--- config.mk ---
export PLATFORM = asap7
export DESIGN_NAME = filterbank_tap_sequencer
export DESIGN_NICKNAME = d
export VERILOG_FILES = /design/src/rtl/msg_pkg.sv /design/src/rtl/msg_header_decode.sv /design/src/rtl/filterbank_tap_sequencer.sv
export SDC_FILE = /design/constraint.sdc
export NUM_CORES = 1
export LEC_CHECK = 0
export BUFFER_PORTS_ARGS = -buffer_cell BUFx3_ASAP7_75t_R
export CAP_MARGIN = 10
export CORE_MARGIN = 1
export CORE_UTILIZATION = 54
export CORNER = BC
export CTS_BUF_LIST = BUFx4_ASAP7_75t_R BUFx8_ASAP7_75t_R
export DETAILED_ROUTE_END_ITERATION = 10
export PLACE_DENSITY = 0.9
export SLEW_MARGIN = 20
export SYNTH_ARGS = -nofsm -noshare
export SYNTH_HDL_FRONTEND = slang
export SYNTH_SLANG_ARGS = --single-unit
export TNS_END_PERCENT = 20
--- constraint.sdc ---
# times in ps, capacitances in fF
create_clock -name clk -period 220 [get_ports clk]
set_input_delay 33 -clock clk [delete_from_list [all_inputs] [get_ports clk]]
set_output_delay 33 -clock clk [all_outputs]
set_load 2 [all_outputs]
--- src/rtl/msg_pkg.sv ---
// Shared message-format definitions: widths, header field positions,
// the tap sequencer state enum and small helper functions.
package msg_pkg;

    localparam int MSG_WIDTH        = 32;
    localparam int MSG_LENGTH_WIDTH = 10;
    localparam int MSG_ID_WIDTH     = 10;

    // Header layout: flag | length | 4 zero bits | id | 7 zero bits
    localparam int HDR_FLAG_BIT = MSG_WIDTH - 1;
    localparam int HDR_LEN_LSB  = HDR_FLAG_BIT - MSG_LENGTH_WIDTH;
    localparam int HDR_ID_LSB   = 7;

    typedef enum logic [1:0] {
        S_IDLE = 2'd0,
        S_HDR  = 2'd1,
        S_TAPS = 2'd2
    } seq_state_t;

    // Ceiling log2, never less than 1 so a counter always has a bit.
    function automatic int clog2(input int value);
        int r;
        int v;
        r = 0;
        v = value - 1;
        while (v > 0) begin
            r = r + 1;
            v = v >> 1;
        end
        return (r < 1) ? 1 : r;
    endfunction

    // Builds a header word with all reserved bits zero.
    function automatic logic [MSG_WIDTH-1:0] pack_header(
        input logic [MSG_LENGTH_WIDTH-1:0] len,
        input logic [MSG_ID_WIDTH-1:0]     id
    );
        logic [MSG_WIDTH-1:0] w;
        w = '0;
        w[HDR_FLAG_BIT] = 1'b1;
        w[HDR_LEN_LSB +: MSG_LENGTH_WIDTH] = len;
        w[HDR_ID_LSB +: MSG_ID_WIDTH] = id;
        return w;
    endfunction

endpackage

--- src/rtl/msg_header_decode.sv ---
// Combinational split of a message word into header fields and payload.
module msg_header_decode
    import msg_pkg::*;
(
    input  logic [MSG_WIDTH-1:0]        in_msg,
    output logic                        is_header,
    output logic [MSG_LENGTH_WIDTH-1:0] length,
    output logic [MSG_ID_WIDTH-1:0]     id,
    output logic [MSG_WIDTH-2:0]        payload
);

    // Field extraction; payload is everything below the header flag.
    always_comb begin
        is_header = in_msg[HDR_FLAG_BIT];
        length    = in_msg[HDR_LEN_LSB +: MSG_LENGTH_WIDTH];
        id        = in_msg[HDR_ID_LSB +: MSG_ID_WIDTH];
        payload   = in_msg[MSG_WIDTH-2:0];
    end

endmodule

--- src/rtl/filterbank_tap_sequencer.sv ---
// Splits one filterbank coefficient load (header + N*FLTLEN taps) into N
// per-filter loads (header + FLTLEN taps) on the shared filter message bus.
//
// Handshake: an input word is consumed on any rising edge where
// in_msg_valid and in_msg_ready are both high; in_msg_ready is registered
// and does not depend on in_msg_valid. out_msg_nd is a one-cycle strobe
// with no back-pressure; out_sel names the filter that should take it.
module filterbank_tap_sequencer #(
    parameter int N                = 8,
    parameter int FLTLEN           = 10,
    parameter int ID               = 0,
    parameter int MSG_WIDTH        = 32,
    parameter int MSG_LENGTH_WIDTH = 10
) (
    input  logic                           clk,
    input  logic                           rst,
    input  logic [MSG_WIDTH-1:0]           in_msg,
    input  logic                           in_msg_valid,
    output logic                           in_msg_ready,
    output logic [MSG_WIDTH-1:0]           out_msg,
    output logic                           out_msg_nd,
    output logic [msg_pkg::clog2(N)-1:0]   out_sel,
    output logic                           busy,
    output logic                           done,
    output logic                           error,
    output logic                           err_length,
    output logic                           err_abort,
    output msg_pkg::seq_state_t            dbg_state
);

    import msg_pkg::*;

    localparam int SEL_W = clog2(N);
    localparam int POS_W = clog2(FLTLEN);

    localparam logic [MSG_LENGTH_WIDTH-1:0] LOAD_LEN    = MSG_LENGTH_WIDTH'(N * FLTLEN);
    localparam logic [MSG_LENGTH_WIDTH-1:0] FLT_HDR_LEN = MSG_LENGTH_WIDTH'(FLTLEN);
    localparam logic [MSG_ID_WIDTH-1:0]     OWN_ID      = MSG_ID_WIDTH'(ID);
    localparam logic [POS_W-1:0]            LAST_POS    = POS_W'(FLTLEN - 1);
    localparam logic [SEL_W-1:0]            LAST_FILT   = SEL_W'(N - 1);

    seq_state_t             state;
    logic [SEL_W-1:0]       filt;
    logic [POS_W-1:0]       pos;

    logic                        dec_is_header;
    logic [MSG_LENGTH_WIDTH-1:0] dec_length;
    logic [MSG_ID_WIDTH-1:0]     dec_id;
    logic [MSG_WIDTH-2:0]        dec_payload;

    logic accept;
    logic hdr_match;
    logic hdr_good;
    logic hdr_bad;

    msg_header_decode u_decode (
        .in_msg    (in_msg),
        .is_header (dec_is_header),
        .length    (dec_length),
        .id        (dec_id),
        .payload   (dec_payload)
    );

    // Classification of the word currently offered on the input.
    always_comb begin
        accept    = in_msg_valid & in_msg_ready;
        hdr_match = dec_is_header && (dec_id == OWN_ID);
        hdr_good  = hdr_match && (dec_length == LOAD_LEN);
        hdr_bad   = hdr_match && (dec_length != LOAD_LEN);
    end

    assign dbg_state = state;

    // Sequencer FSM; ready and busy are registered alongside each state move.
    always_ff @(posedge clk) begin
        if (rst) begin
            state        <= S_IDLE;
            filt         <= '0;
            pos          <= '0;
            in_msg_ready <= 1'b0;
            out_msg      <= '0;
            out_msg_nd   <= 1'b0;
            out_sel      <= '0;
            busy         <= 1'b0;
            done         <= 1'b0;
            error        <= 1'b0;
            err_length   <= 1'b0;
            err_abort    <= 1'b0;
        end else begin
            out_msg_nd <= 1'b0;
            done       <= 1'b0;
            case (state)
                S_IDLE: begin
                    in_msg_ready <= 1'b1;
                    busy         <= 1'b0;
                    if (accept && hdr_bad) begin
                        err_length <= 1'b1;
                        error      <= 1'b1;
                    end
                    if (accept && hdr_good) begin
                        filt         <= '0;
                        state        <= S_HDR;
                        in_msg_ready <= 1'b0;
                        busy         <= 1'b1;
                    end
                end

                S_HDR: begin
                    // The per-filter header carries the filter index in its ID field.
                    out_msg      <= pack_header(FLT_HDR_LEN, MSG_ID_WIDTH'(filt));
                    out_msg_nd   <= 1'b1;
                    out_sel      <= filt;
                    pos          <= '0;
                    state        <= S_TAPS;
                    in_msg_ready <= 1'b1;
                    busy         <= 1'b1;
                end

                S_TAPS: begin
                    if (accept && dec_is_header) begin
                        // Any header aborts; it is then judged like an idle header.
                        err_abort <= 1'b1;
                        error     <= 1'b1;
                        if (hdr_bad) begin
                            err_length <= 1'b1;
                        end
                        if (hdr_good) begin
                            filt         <= '0;
                            state        <= S_HDR;
                            in_msg_ready <= 1'b0;
                            busy         <= 1'b1;
                        end else begin
                            state        <= S_IDLE;
                            in_msg_ready <= 1'b1;
                            busy         <= 1'b0;
                        end
                    end else if (accept) begin
                        out_msg    <= {1'b0, dec_payload};
                        out_msg_nd <= 1'b1;
                        out_sel    <= filt;
                        if (pos == LAST_POS) begin
                            if (filt == LAST_FILT) begin
                                state <= S_IDLE;
                                busy  <= 1'b0;
                                done  <= 1'b1;
                            end else begin
                                filt         <= filt + SEL_W'(1);
                                state        <= S_HDR;
                                in_msg_ready <= 1'b0;
                            end
                        end else begin
                            pos <= pos + POS_W'(1);
                        end
                    end
                end

                default: begin
                    state        <= S_IDLE;
                    in_msg_ready <= 1'b1;
                    busy         <= 1'b0;
                end
            endcase
        end
    end

endmodule

# After elaboration in Yosys (flattened, before gate mapping)

Cells that the tools add are included.
W data, S select, Z words.

Register bits: 51
Output and inout port bits: 44
Logic and storage cells: 104

Add/sub/neg operators: 2
Bitwise operators: 4
Equality and inequality tests: 18
Mux-type cells: 48
Reductions and logical operators: 20

Operator list:

| operator              | count |
|---|---|
| $mux W32              | 2 |
| $pmux W32 S2          | 1 |
| $mux W3               | 8 |
| $mux W1               | 21 |
| $ne A3 B3 Y1 const B  | 5 |
| $reduce_and A3 Y1     | 5 |
| $ne A2 B2 Y1 const B  | 7 |
| $mux W4               | 3 |
| $pmux W3 S2           | 2 |
| $eq A10 B7 Y1 const B | 1 |
| $logic_not A10 Y1     | 1 |
| $ne A10 B7 Y1 const B | 1 |
| $mux W2               | 4 |
| $pmux W1 S2           | 4 |
| $pmux W4 S2           | 1 |
| $reduce_and A4 Y1     | 2 |
| $logic_and A1 B1 Y1   | 6 |
| $pmux W2 S3           | 1 |
| $reduce_and A6 Y1     | 1 |
| $reduce_or A5 Y1      | 1 |
| $add A4 B1 Y4 const B | 1 |
| $eq A4 B4 Y1 const B  | 1 |
| $reduce_bool A2 Y1    | 2 |
| $add A3 B1 Y3 const B | 1 |
| 8 further kinds       | 10 |

# Longest topological paths before layout

Gate-level depths: netlist (run 1).

Word-level depth: 6
Gate-level depth with buffers: 6
Mapped depth without buffers: 5

# Modules after synthesis

From an unflattened synthesis (run 1), not the netlist that was laid out.

Cell total of the unflattened synthesis: 301
Area total of the unflattened synthesis: 35.736 um^2

By module, submodules not included:

| module                   | area an instance (um^2) | cells an instance | instances | seq. area each (um^2) |
|---|---|---|---|---|
| filterbank_tap_sequencer | 31.945                  | 249               | 1         | 14.872 |
| msg_header_decode        | 3.791                   | 52                | 1         | 0.000 |

# Least setup slack after synthesis (run 1)

OpenSTA, ideal clock, no wires.

Path type: register -> register
Start: register filt[0]
End: register filt[1]
Required time: 209.9 ps
Library setup time: 10.1 ps
Period minus slack after synthesis: 177.3 ps
Data arrival time: 167.2 ps
Slack: 42.7 ps
Buffers on the path: 1
Stages on the path, launching flop included: 7
Cells stage by stage: DFFHQNx1 > BUFx2 > NOR2x1 > AO32x1 > OR2x2 > AO221x1 > AO33x2

Longest elaborated chain between the ends: 6

RTL lines:

| item                   | RTL line                        | text |
|---|---|---|
| from (decl)            | filterbank_tap_sequencer.sv:43  | `logic [SEL_W-1:0] filt;` |
| from (signal assigned) | filterbank_tap_sequencer.sv:147 | `filt <= filt + SEL_W'(1);` |
| $add A3 B1 Y3          | filterbank_tap_sequencer.sv:147 |  |
| $mux W3                | filterbank_tap_sequencer.sv:142 | `if (filt == LAST_FILT) begin` |
| $mux W3                | filterbank_tap_sequencer.sv:141 | `if (pos == LAST_POS) begin` |
| $mux W3                | filterbank_tap_sequencer.sv:137 | `end else if (accept) begin` |
| $mux W3                | filterbank_tap_sequencer.sv:120 | `if (accept && dec_is_header) begin` |
| $pmux W3 S2            | filterbank_tap_sequencer.sv:92  | `case (state)` |

Parallel ways exist; a longest one is shown, timed or not. The select of a mux whose other input is x is not followed.
A chain may end at the register's enable or synchronous reset.

# Final worst setup path (run 1)

Start: register in_msg_ready
End: register out_msg[23]

Longest elaborated chain between the ends: 4

RTL lines:

| item                            | RTL line                        | text |
|---|---|---|
| from (decl)                     | filterbank_tap_sequencer.sv:19  | `output logic in_msg_ready,` |
| from (signal assigned)          | filterbank_tap_sequencer.sv:80  | `in_msg_ready <= 1'b0;` |
| from (signal assigned)          | filterbank_tap_sequencer.sv:94  | `in_msg_ready <= 1'b1;` |
| from (signal assigned)          | filterbank_tap_sequencer.sv:103 | `in_msg_ready <= 1'b0;` |
| $and A1 B1 Y1 (*)               | filterbank_tap_sequencer.sv:66  | `accept = in_msg_valid & in_msg_ready;` |
| $logic_and A1 B1 Y1             | filterbank_tap_sequencer.sv:120 |  |
| $ne A2 B2 Y1 (no line)          | -                               |  |
| $reduce_and A3 Y1 (no line) (*) | -                               |  |
| to (signal assigned)            | filterbank_tap_sequencer.sv:110 | `out_msg <= pack_header(FLT_HDR_LEN, MSG_ID_WIDTH'(filt));` |
| to (signal assigned)            | filterbank_tap_sequencer.sv:138 | `out_msg <= {1'b0, dec_payload};` |
| to (decl)                       | filterbank_tap_sequencer.sv:20  | `output logic [MSG_WIDTH-1:0] out_msg,` |

Mark *: on every way between the ends. The rest lies on a longest branch, timed or not.

==> results of run 1 <==
[kinds of logic (layout without fill, tap and decap cells)]
group / after synthesis / count (layout)
buf+inv: 76 / 180
compound gates: 74 / 74
simple gates: 54 / 54
flops: 51 / 51
[timing repair]
action | 4_1_cts | 5_1_grt
setup endpoints to repair | 0 | 0
setup buffers | 0 | 0
hold buffers | 22 | 3
hold endpoints to repair | 22 | 3
[routing by layer]
metal  global-route usage, %  up-vias
M4                      4.68       46
M1                         -     1092
M5                      3.56        0
M2                      17.6     1419
M7                         0        -
M6                         0        0
M3                      20.2      232
[cells in the final DEF, fill, tap and decap left out]
| cell type | netlist | final |
|---|---|---|
| AOI211x1 | 6 | 6 |
| CKINVDCx5p33 | 0 | 1 |
| AO32x1 | 28 | 28 |
| AND2x2 | 5 | 5 |
| OAI21x1 | 2 | 2 |
| NOR2x1 | 6 | 6 |
| OA33x2 | 1 | 1 |
| AOI21x1 | 8 | 8 |
| OR3x1 | 9 | 9 |
| BUFx8 | 0 | 1 |
| AO221x1 | 3 | 3 |
| DFFHQNx1 | 51 | 51 |
| INVx2 | 2 | 3 |
| NAND2x1 | 14 | 14 |
| OA21x2 | 4 | 4 |
| OR4x2 | 1 | 1 |
| OR4x1 | 6 | 6 |
| AO33x2 | 1 | 1 |
| AO21x1 | 11 | 11 |
| BUFx4 | 0 | 5 |
| OR5x1 | 2 | 2 |
| INVx1 | 60 | 60 |
| AND3x1 | 3 | 3 |
| AO211x2 | 1 | 1 |
| AND4x1 | 4 | 4 |
| BUFx2 | 11 | 25 |
| OA211x2 | 9 | 9 |
| OR2x2 | 4 | 4 |
| BUFx3 | 3 | 85 |
[report_power, final]
part           leakage, nW  switching (mW)  internal [mW]
clock network        0.659           0.117         0.0814
registers             8.40        0.000368          0.347
logic                 19.7          0.0213         0.0279
[worst max-delay path, cell delays in order (launching register included)]
cell	delay (ps)
DFFHQNx1	43
INVx2	16
AND4x1	43
AND2x2	42
AO32x1	29
[cell type report]
class	instances	share of cell area [%]
multi-input combinational	128	31.9
tap	56	3.76
clock inverter	2	0.874
timing repair buffer	110	21.3
inverter	62	6.32
sequential	51	34.3
clock buffer	6	1.58
[worst max-delay path by stage]
stage	from	to	slack, ps	depth (start not counted)
after floorplan	filt[0]$_SDFFE_PP0P_	filt[1]$_SDFFE_PP0P_	43	6
after global placement	in_msg[31]	out_msg[22]$_SDFFE_PP0P_	28	7
after detailed placement	in_msg[12]	filt[0]$_SDFFE_PP0P_	27	6
after CTS	in_msg_ready$_SDFFE_PP0P_	out_msg[14]$_SDFFE_PP0P_	33	4
after global routing	in_msg_ready$_SDFFE_PP0P_	out_msg[23]$_SDFFE_PP0P_	24	4
final	in_msg_ready$_SDFFE_PP0P_	out_msg[23]$_SDFFE_PP0P_	28	4
[through the flow]
stage | cells | hold slack (ps) | worst slack (ps) | cell area, sq um
floorplan | 255 | 35.3 | 42.7 | 32.5
global placement | 382 | 36.2 | 28.2 | 40.5
detailed placement | 382 | 37.0 | 26.9 | 40.5
CTS | 412 | 0.0968 | 33.3 | 43.2
global route | 415 | 0.404 | 24.0 | 43.4
finish | 415 | 1.26 | 27.8 | 43.4
[registers in the layout, summed over array words and instances, names as in the netlist]
signal        flops
out_msg          32
pos               4
filt              3
out_sel           3
dbg_state         2
busy              1
done              1
err_abort         1
err_length        1
error             1
in_msg_ready      1
out_msg_nd        1
==> qor.txt, run 1 <==
M3 WL - 369 um
R2R depth - 4
wirelength, routed - 736 um
DRC violation count after routing - 0
library cells used by synthesis - 26
Worst R2R End - out_msg[23]$_SDFFE_PP0P_
Clock Root Buffer - BUFx4
drt wl/cell - 1.77 um
final setup fails - 0
ANT nets after route - 0
post-layout net count - 393
pwr/cell area - 13700 nW/um^2
CTS tree - done
routed length on M2 - 229 um
Worst Skew - 2.56 ps
PortBufs - 78
largest net degree at the start of global routing - 36
highest metal used - M5
number of global-route vias before repair - 2700
Worst Path Arrival - 228 ps
H-tree depth - 2
Longest Clk Path Bufs - 2
most frequent cell after synthesis - INVx1
Commonest cells post-synth - 60 x INVx1, 51 x DFFHQNx1, 28 x AO32x1, 14 x NAND2x1
M4 wire length - 96 um
dominant synthesized flop cell - DFFHQNx1
initial DRC count - 74
Vias/cell - 6.72
Simple-Gate Fraction of Synth Area - 15.3%
max cap viols - 0
post-synthesis xor/xnor area fraction - 0%
# diodes - 0
Cells after Synth - 255
Async S/R FF share, synth - 0%
syn avg cell area - 0.127 sq um
Overall Global Routing Usage - 9.48%
Die X - 9.76 um
Layout area overhead - 33.5%
Startpoint Class - flop
Max Clock Freq - 5200 MHz
CTS Buf Count - 5
row cnt - 28
Max transition margin - 78.5%
sequential area share after synthesis - 45.8%
Pre-Repair DR Iteration Count - 3
share of layout cells above drive strength 1 - 40.7%
post-route setup TNS - 0 ps
unrepaired setup endpoints after global routing - no
Die Area - 95.2 sq um
Worst Tran Pin Value - 68.7 ps
Setup crit end kind - flop
Clock transition at path regs - 21 ps
area of the multi-input gates - 13.8 sq um
Hold Path Origin - in_msg[25]
total design power - 0.595 mW
synth warn - 1
R2R setup slack - 28 ps
Mapped Nets - 290
fin. max-slew vios - 0
Hold Path Class - input pin to flop
Register Area - 14.9 sq um
Compound-Gate Fraction of Synth Area - 27.3%
cts repair resizes - 0
Clock Latency Late Sink - 44 ps
fill count - 282
synth top area cells - DFFHQNx1 46%, AO32x1 10%, INVx1 8.1%
required time worst endpoint - 256 ps
worst vdd rail ir drop - 4.77 mV
routability cong. - 0.526
grt total ovfl - 0
top cell type's share of synthesized area - 45.8%
main combinational cell family by area after synthesis - compound AO/OA/AOI/OAI gates
crit-path max FO - 27
status - complete, no violations
synthesized area - 32.5 sq um
sinks on the clock net - 51
vias - 2789
io pins - 79
register bit total from synthesis - 51
Starting Density - 55.7%
area leader, netlist - DFFHQNx1
kind of critical path - flop to flop
Util after Layout - 74.3%
Hold Path End - out_msg[25]$_SDFFE_PP0P_
P_leak - 28.7 nW
Final Cycle Share - 87.4%
adder-cell share of the synthesized area - 0%
first-pass GRT wire length - 1190 um
die height - 9.76 um
core area - 58.4 sq um
worst r2r src - in_msg_ready$_SDFFE_PP0P_
final-report hold violation count - 0
Tmin final - 192 ps
Hold Path Cell Cnt - 2
hpwl dp - 522 um
No activity file was read; power rests on OpenSTA's default activity.
==> run 2: changes to the inputs <==
--- a/config.mk
+++ b/config.mk
@@ -5,14 +5,14 @@
 export SDC_FILE = /design/constraint.sdc
 export NUM_CORES = 1
 export LEC_CHECK = 0
-export BUFFER_PORTS_ARGS = -buffer_cell BUFx3_ASAP7_75t_R
 export CAP_MARGIN = 10
 export CORE_MARGIN = 1
-export CORE_UTILIZATION = 54
+export CORE_UTILIZATION = 57
 export CORNER = BC
 export CTS_BUF_LIST = BUFx4_ASAP7_75t_R BUFx8_ASAP7_75t_R
 export DETAILED_ROUTE_END_ITERATION = 10
-export PLACE_DENSITY = 0.9
+export DONT_BUFFER_PORTS = 1
+export PLACE_DENSITY = 0.81
 export SLEW_MARGIN = 20
 export SYNTH_ARGS = -nofsm -noshare
 export SYNTH_HDL_FRONTEND = slang
==> run 2 against run 1 <==
Against the previous run: combinational power decreased by 45%; clock skew grew 0.66 ps; first-iteration DRC count is 2.7% lower; sequential share of layout area increased by 4.5 points; sequential power hardly changed; global-route usage is 0.25 points higher; sequential cell count did not move; critical path depth increased by 1; count of clock-buffer cells in the layout stayed put; register-to-register slack got worse by 11 ps.
==> qor.txt, run 2 (same netlist as run 1, synthesis figures left out) <==
Layout area overhead - 18.0%
unrepaired setup endpoints after global routing - no
Largest register FFs - 32 (unchanged)
Clock Root Buffer - BUFx4
share of layout cells above drive strength 1 - 31.1% (-9.6 points)
delay-heaviest family, CP - simple AND/OR/NAND/NOR gates
Worst Tran Pin Value - 71.0 ps (+2.30 ps)
Setup Buffers After CTS - 0 (unchanged)
Max Clock Freq - 4930 MHz (-5.3%)
initial DRC count - 72 (-2.7%)
Worst Skew - 3.22 ps (+0.660 ps)
io pins - 79 (unchanged)
Clock transition at path regs - 23 ps (+2 ps)
most frequent cells in the layout - 60 x INVx1, 53 x BUFx2, 51 x DFFHQNx1
max cap viols - 0 (unchanged)
drt wl/cell - 1.97 um (+11%)
CTS Buf Count - 5 (unchanged)
Crit. Startpoint - in_msg_ready$_SDFFE_PP0P_
Slowest-stage cell, CP - AND2x2
kind of critical path - flop to flop
largest net degree at the start of global routing - 28 (-22%)
WP depth - 5 (+1)
worst vdd rail ir drop - 5.86 mV (+23%)
register bank with the most flops - out_msg
# diodes - 0 (unchanged)
Worst R2R End - out_msg[15]$_SDFFE_PP0P_
wirelength, routed - 715 um (-2.9%)
Max transition margin - 77.8% (-0.72 points)
first-pass GRT wire length - 1110 um (-6.6%)
worst r2r src - in_msg_ready$_SDFFE_PP0P_
R2R depth - 5 (+1)
Longest Clk Path Bufs - 2 (unchanged)
final-report hold violation count - 0 (unchanged)
crit-path max FO - 27 (unchanged)
Hold Path Class - input pin to flop
M3 WL - 345 um (-6.5%)
routability cong. - 0.535 (+1.7%)
top flop regs - out_msg x32, pos x4
hpwl dp - 482 um (-7.7%)
number of global-route vias before repair - 2495 (-7.6%)
fill count - 290 (+2.8%)
die height - 9.55 um (-2.1%)
fin. max-slew vios - 0 (unchanged)
Die X - 9.55 um (-2.1%)
routed length on M2 - 217 um (-5.2%)
post-layout net count - 343 (-13%)
hold_buf cts - 50 (+130%)
PortBufs - 0 (-100%)
leading cell type in the layout, fill and taps excluded - INVx1
R2R setup slack - 17 ps (-11 ps)
sinks on the clock net - 51 (unchanged)
Startpoint Class - flop
Setup crit end kind - flop
final setup fails - 0 (unchanged)
Crit path largest cell delay - 45 ps (+2 ps)
row cnt - 27 (-3.6%)
Tmin final - 203 ps (+10.7 ps)
Vias/cell - 7.12 (+5.9%)
count of buffer and inverter cells on the critical path - 2 (+1)
Overall Global Routing Usage - 9.73% (+0.25 points)
ANT nets after route - 0 (unchanged)
post-route setup TNS - 0 ps (unchanged)
CTS tree - done
core area - 54.7 sq um (-6.3%)
DRC violation count after routing - 0 (unchanged)
Hold Worst Slack - 1.97 ps (+0.713 ps)
pwr/cell area - 15000 nW/um^2 (+9.5%)
highest metal used - M5
status - complete, no violations
H-tree depth - 2 (unchanged)
crit-path cells - INVx2, AND4x1, AND2x2, AO32x1, BUFx2
M4 wire length - 102 um (+6.3%)
grt total ovfl - 0 (unchanged)
required time worst endpoint - 257 ps (about the same)
Die Area - 91.2 sq um (-4.2%)
Starting Density - 59.4% (+3.7 points)
vias - 2583 (-7.4%)
Final Cycle Share - 92.3% (+4.9 points)
crit path capture - out_msg[15]$_SDFFE_PP0P_
cts repair resizes - 0 (unchanged)
total design power - 0.576 mW (-3.2%)
Pre-Repair DR Iteration Count - 5 (+2)
Clock Latency Late Sink - 44 ps (about the same)
Worst Path Arrival - 240 ps (+12 ps)
P_leak - 23.9 nW (-17%)
==> run 2: cell types whose count changed in the layout (fill, tap and decap cells not counted) <==
cell / change
INVx6: +1
CKINVDCx5p33: -1
INVx2: -1
INVx3: +1
BUFx3: -78
BUFx2: +28
==> run 2: per-layer routing <==
| metal | global-route usage [%] | vias up |
|---|---|---|
| M7 | 0 | - |
| M6 | 0 | 0 |
| M5 | 3.60 | 0 |
| M4 | 5.19 | 55 |
| M3 | 20.2 | 221 |
| M2 | 18.5 | 1315 |
| M1 | - | 992 |
==> run 2: layout make-up <==
| type | count | area, sq um | area share [%] |
|---|---|---|---|
| repair buffers | 60 | 4.48 | 11.7 |
| inverters | 62 | 2.74 | 7.15 |
| well taps | 54 | 1.57 | 4.10 |
| flip-flops and latches | 51 | 14.9 | 38.8 |
| multi-input cells | 128 | 13.8 | 36.0 |
| clock inverters | 2 | 0.190 | 0.494 |
| clock buffers | 6 | 0.685 | 1.79 |
==> run 2: how the worst min path moves through the flow <==
stage,endpoint,depth (start not counted),slack [ps],startpoint
finish,out_msg[22]$_SDFFE_PP0P_,3,2,in_msg[22]
global route,out_msg[22]$_SDFFE_PP0P_,3,1,in_msg[22]
CTS,out_msg[25]$_SDFFE_PP0P_,2,0.0005,in_msg[25]
detailed placement,pos[3]$_SDFFE_PP0P_,1,30,rst
global placement,pos[3]$_SDFFE_PP0P_,1,29,rst
floorplan,err_length$_SDFFE_PP0P_,1,35,err_length$_SDFFE_PP0P_
==> run 2: power by group <==
group | leakage, nW | internal [mW] | switching (mW)
Combinational | 14.8 | 0.0135 | 0.0135
Clock | 0.680 | 0.0824 | 0.120
Sequential | 8.40 | 0.347 | 0.000372
Total | 23.9 | 0.443 | 0.133
==> run 2: worst reg2reg max path: stages (launching register included) <==
cell and delay (ps):
DFFHQNx1 43, INVx2 18, AND4x1 44, AND2x2 46
AO32x1 33, BUFx2 14
==> run 2: metrics by stage <==
stage / setup slack [ps] / util, % / std cells / area [sq um]
final: 17.0 / 70.1 / 363 / 38.4
after global routing: 14.4 / 70.1 / 363 / 38.4
after global placement: 33.5 / 61.4 / 302 / 33.6
after detailed placement: 31.2 / 61.4 / 302 / 33.6
after floorplan: 42.7 / - / 255 / 32.5
after CTS: 21.9 / 69.7 / 360 / 38.1
==> run 3: changes to the inputs <==
--- a/config.mk
+++ b/config.mk
@@ -6,6 +6,7 @@
 export NUM_CORES = 1
 export LEC_CHECK = 0
 export CAP_MARGIN = 10
+export CORE_ASPECT_RATIO = 0.5
 export CORE_MARGIN = 1
 export CORE_UTILIZATION = 57
 export CORNER = BC
==> run 3 against run 2 <==
Against the previous run: combinational power is 2% lower; sequential share of layout area is 0.45 points higher; utilization is 0.61 points lower; first-iteration DRC count is 5.6% lower; via count is 4.7% higher; critical endpoint is now out_msg[5]$_SDFFE_PP0P_; highest routed layer is now M7.
==> qor.txt, run 3 (same netlist as run 1, synthesis figures left out) <==
status - complete, no violations
DRC violation count after routing - 0 (unchanged)
Max Clock Freq - 4860 MHz (-1.3%)
fin. max-slew vios - 0 (unchanged)
Die Area - 93.0 sq um (+2.0%)
total design power - 0.566 mW (-1.7%)
drt wl/cell - 2.10 um (+6.6%)
Layout area overhead - 16.7%
die height - 7.34 um (-23%)
io pins - 79 (unchanged)
cts repair resizes - 0 (unchanged)
kind of critical path - flop to flop
final-report hold violation count - 0 (unchanged)
Starting Density - 59.6% (+0.16 points)
Die X - 12.7 um (+33%)
# diodes - 0 (unchanged)
pwr/cell area - 14900 nW/um^2 (-0.59%)
Placed Cells - 287 (-5.0%)
Tmin final - 206 ps (+2.60 ps)
grt total ovfl - 0 (unchanged)
worst vdd rail ir drop - 5.75 mV (-2.0%)
share of layout cells above drive strength 1 - 31.3% (+0.22 points)
Final Cycle Share - 93.4% (+1.2 points)
Vias/cell - 7.77 (+9.2%)
CTS tree - done
crit-path cells - INVx2, AND4x1, AND2x2, AO32x1, BUFx2
Worst Path Arrival - 243 ps (+2 ps)
Clock Root Buffer - BUFx4
final setup fails - 0 (unchanged)
hpwl dp - 506 um (+4.9%)
leading cell type in the layout, fill and taps excluded - INVx1
routability cong. - 0.557 (+4.0%)
Clock Latency Late Sink - 44 ps (about the same)
Hold Path Class - input pin to flop
largest net degree at the start of global routing - 28 (unchanged)
P_leak - 23.9 nW (+0.35%)
ANT nets after route - 0 (unchanged)
crit-path max FO - 27 (unchanged)
Longest Clk Path Bufs - 2 (unchanged)
max cap viols - 0 (unchanged)
required time worst endpoint - 257 ps (about the same)
row cnt - 19 (-30%)
sinks on the clock net - 51 (unchanged)
most frequent cells in the layout - 60 x INVx1, 53 x BUFx2, 51 x DFFHQNx1
first-pass GRT wire length - 1150 um (+3.0%)
initial DRC count - 68 (-5.6%)
Overall Global Routing Usage - 9.63% (-0.10 points)
CTS Buf Count - 5 (unchanged)
post-route setup TNS - 0 ps (unchanged)
Setup crit end kind - flop
Startpoint Class - flop
vias - 2705 (+4.7%)
unrepaired setup endpoints after global routing - no
Max transition margin - 76.5% (-1.3 points)
post-layout net count - 344 (+0.29%)
register bank with the most flops - out_msg
Largest register FFs - 32 (unchanged)
top flop regs - out_msg x32, pos x4
Pre-Repair DR Iteration Count - 5 (unchanged)
Worst Skew - 3.16 ps (-0.0611 ps)
PortBufs - 0 (unchanged)
H-tree depth - 2 (unchanged)
number of global-route vias before repair - 2493 (-0.080%)
Worst Tran Pin Value - 75.1 ps (+4.15 ps)
wirelength, routed - 731 um (+2.2%)
Non-Filler Instances - 348 (-4.1%)
Clock transition at path regs - 22 ps (about the same)
Slowest-stage cell, CP - AND4x1
core area - 54.6 sq um (-0.27%)
Crit path largest cell delay - 44 ps (about the same)
run 3: changes by cell type in the layout (fill, tap and decap cells not counted), sizes merged:
| cell | delta |
|---|---|
| BUF | +1 |
run 3: area by class of cell:
cell class | instances | area (sq um)
timing repair buffer | 61 | 4.56
tap | 38 | 1.11
multi-input combinational | 128 | 13.8
fill | 274 | 16.7
clock inverter | 2 | 0.204
sequential | 51 | 14.9
inverter | 62 | 2.74
clock buffer | 6 | 0.612
run 3: final timing paths:
path                        startpoint                       end  slack (ps)  depth (start not counted)
max          in_msg_ready$_SDFFE_PP0P_   out_msg[5]$_SDFFE_PP0P_          14                          5
min                         in_msg[22]  out_msg[22]$_SDFFE_PP0P_           3                          3
max reg2reg  in_msg_ready$_SDFFE_PP0P_   out_msg[5]$_SDFFE_PP0P_          14                          5
min reg2reg    err_length$_SDFFE_PP0P_   err_length$_SDFFE_PP0P_          37                          1
run 3: repair_timing:
item | 4_1_cts | 5_1_grt
hold buffers | 53 | 0
setup buffers | 0 | 0
hold endpoints to repair | 42 | 0
run 3: where the power goes:
part | internal, mW | switching, mW
sequential | 0.347 | 0.000364
clock | 0.0735 | 0.119
combinational | 0.0130 | 0.0135
total | 0.433 | 0.133
run 3: metal layers:
layer  routed length, um  GRT usage (%)  vias up
M1                     -              -      994
M2                   234           20.0     1353
M3                   311           18.7      281
M4                   120           4.32       69
M5                    63           4.30        6
M6                     0              0        2
M7                     1              0        -
run 3: critical path: cells and delay by family (launching register included):
kind | cells | cell delay, ps
compound gates | 1 | 29
flops | 1 | 43
buf+inv | 2 | 32
simple gates | 2 | 87
run 3: per-stage QoR:
stage               hold slack, ps  instance area [sq um]  setup WS [ps]  utilization [%]
finish                        3.09                   37.9           14.4             69.5
global route                  1.61                   37.9           9.21             69.5
CTS                           2.22                   37.9           20.5             69.5
detailed placement            29.6                   33.2           29.3             60.9
global placement              30.1                   33.2           32.0             60.9
floorplan                     35.3                   32.5           42.7                -
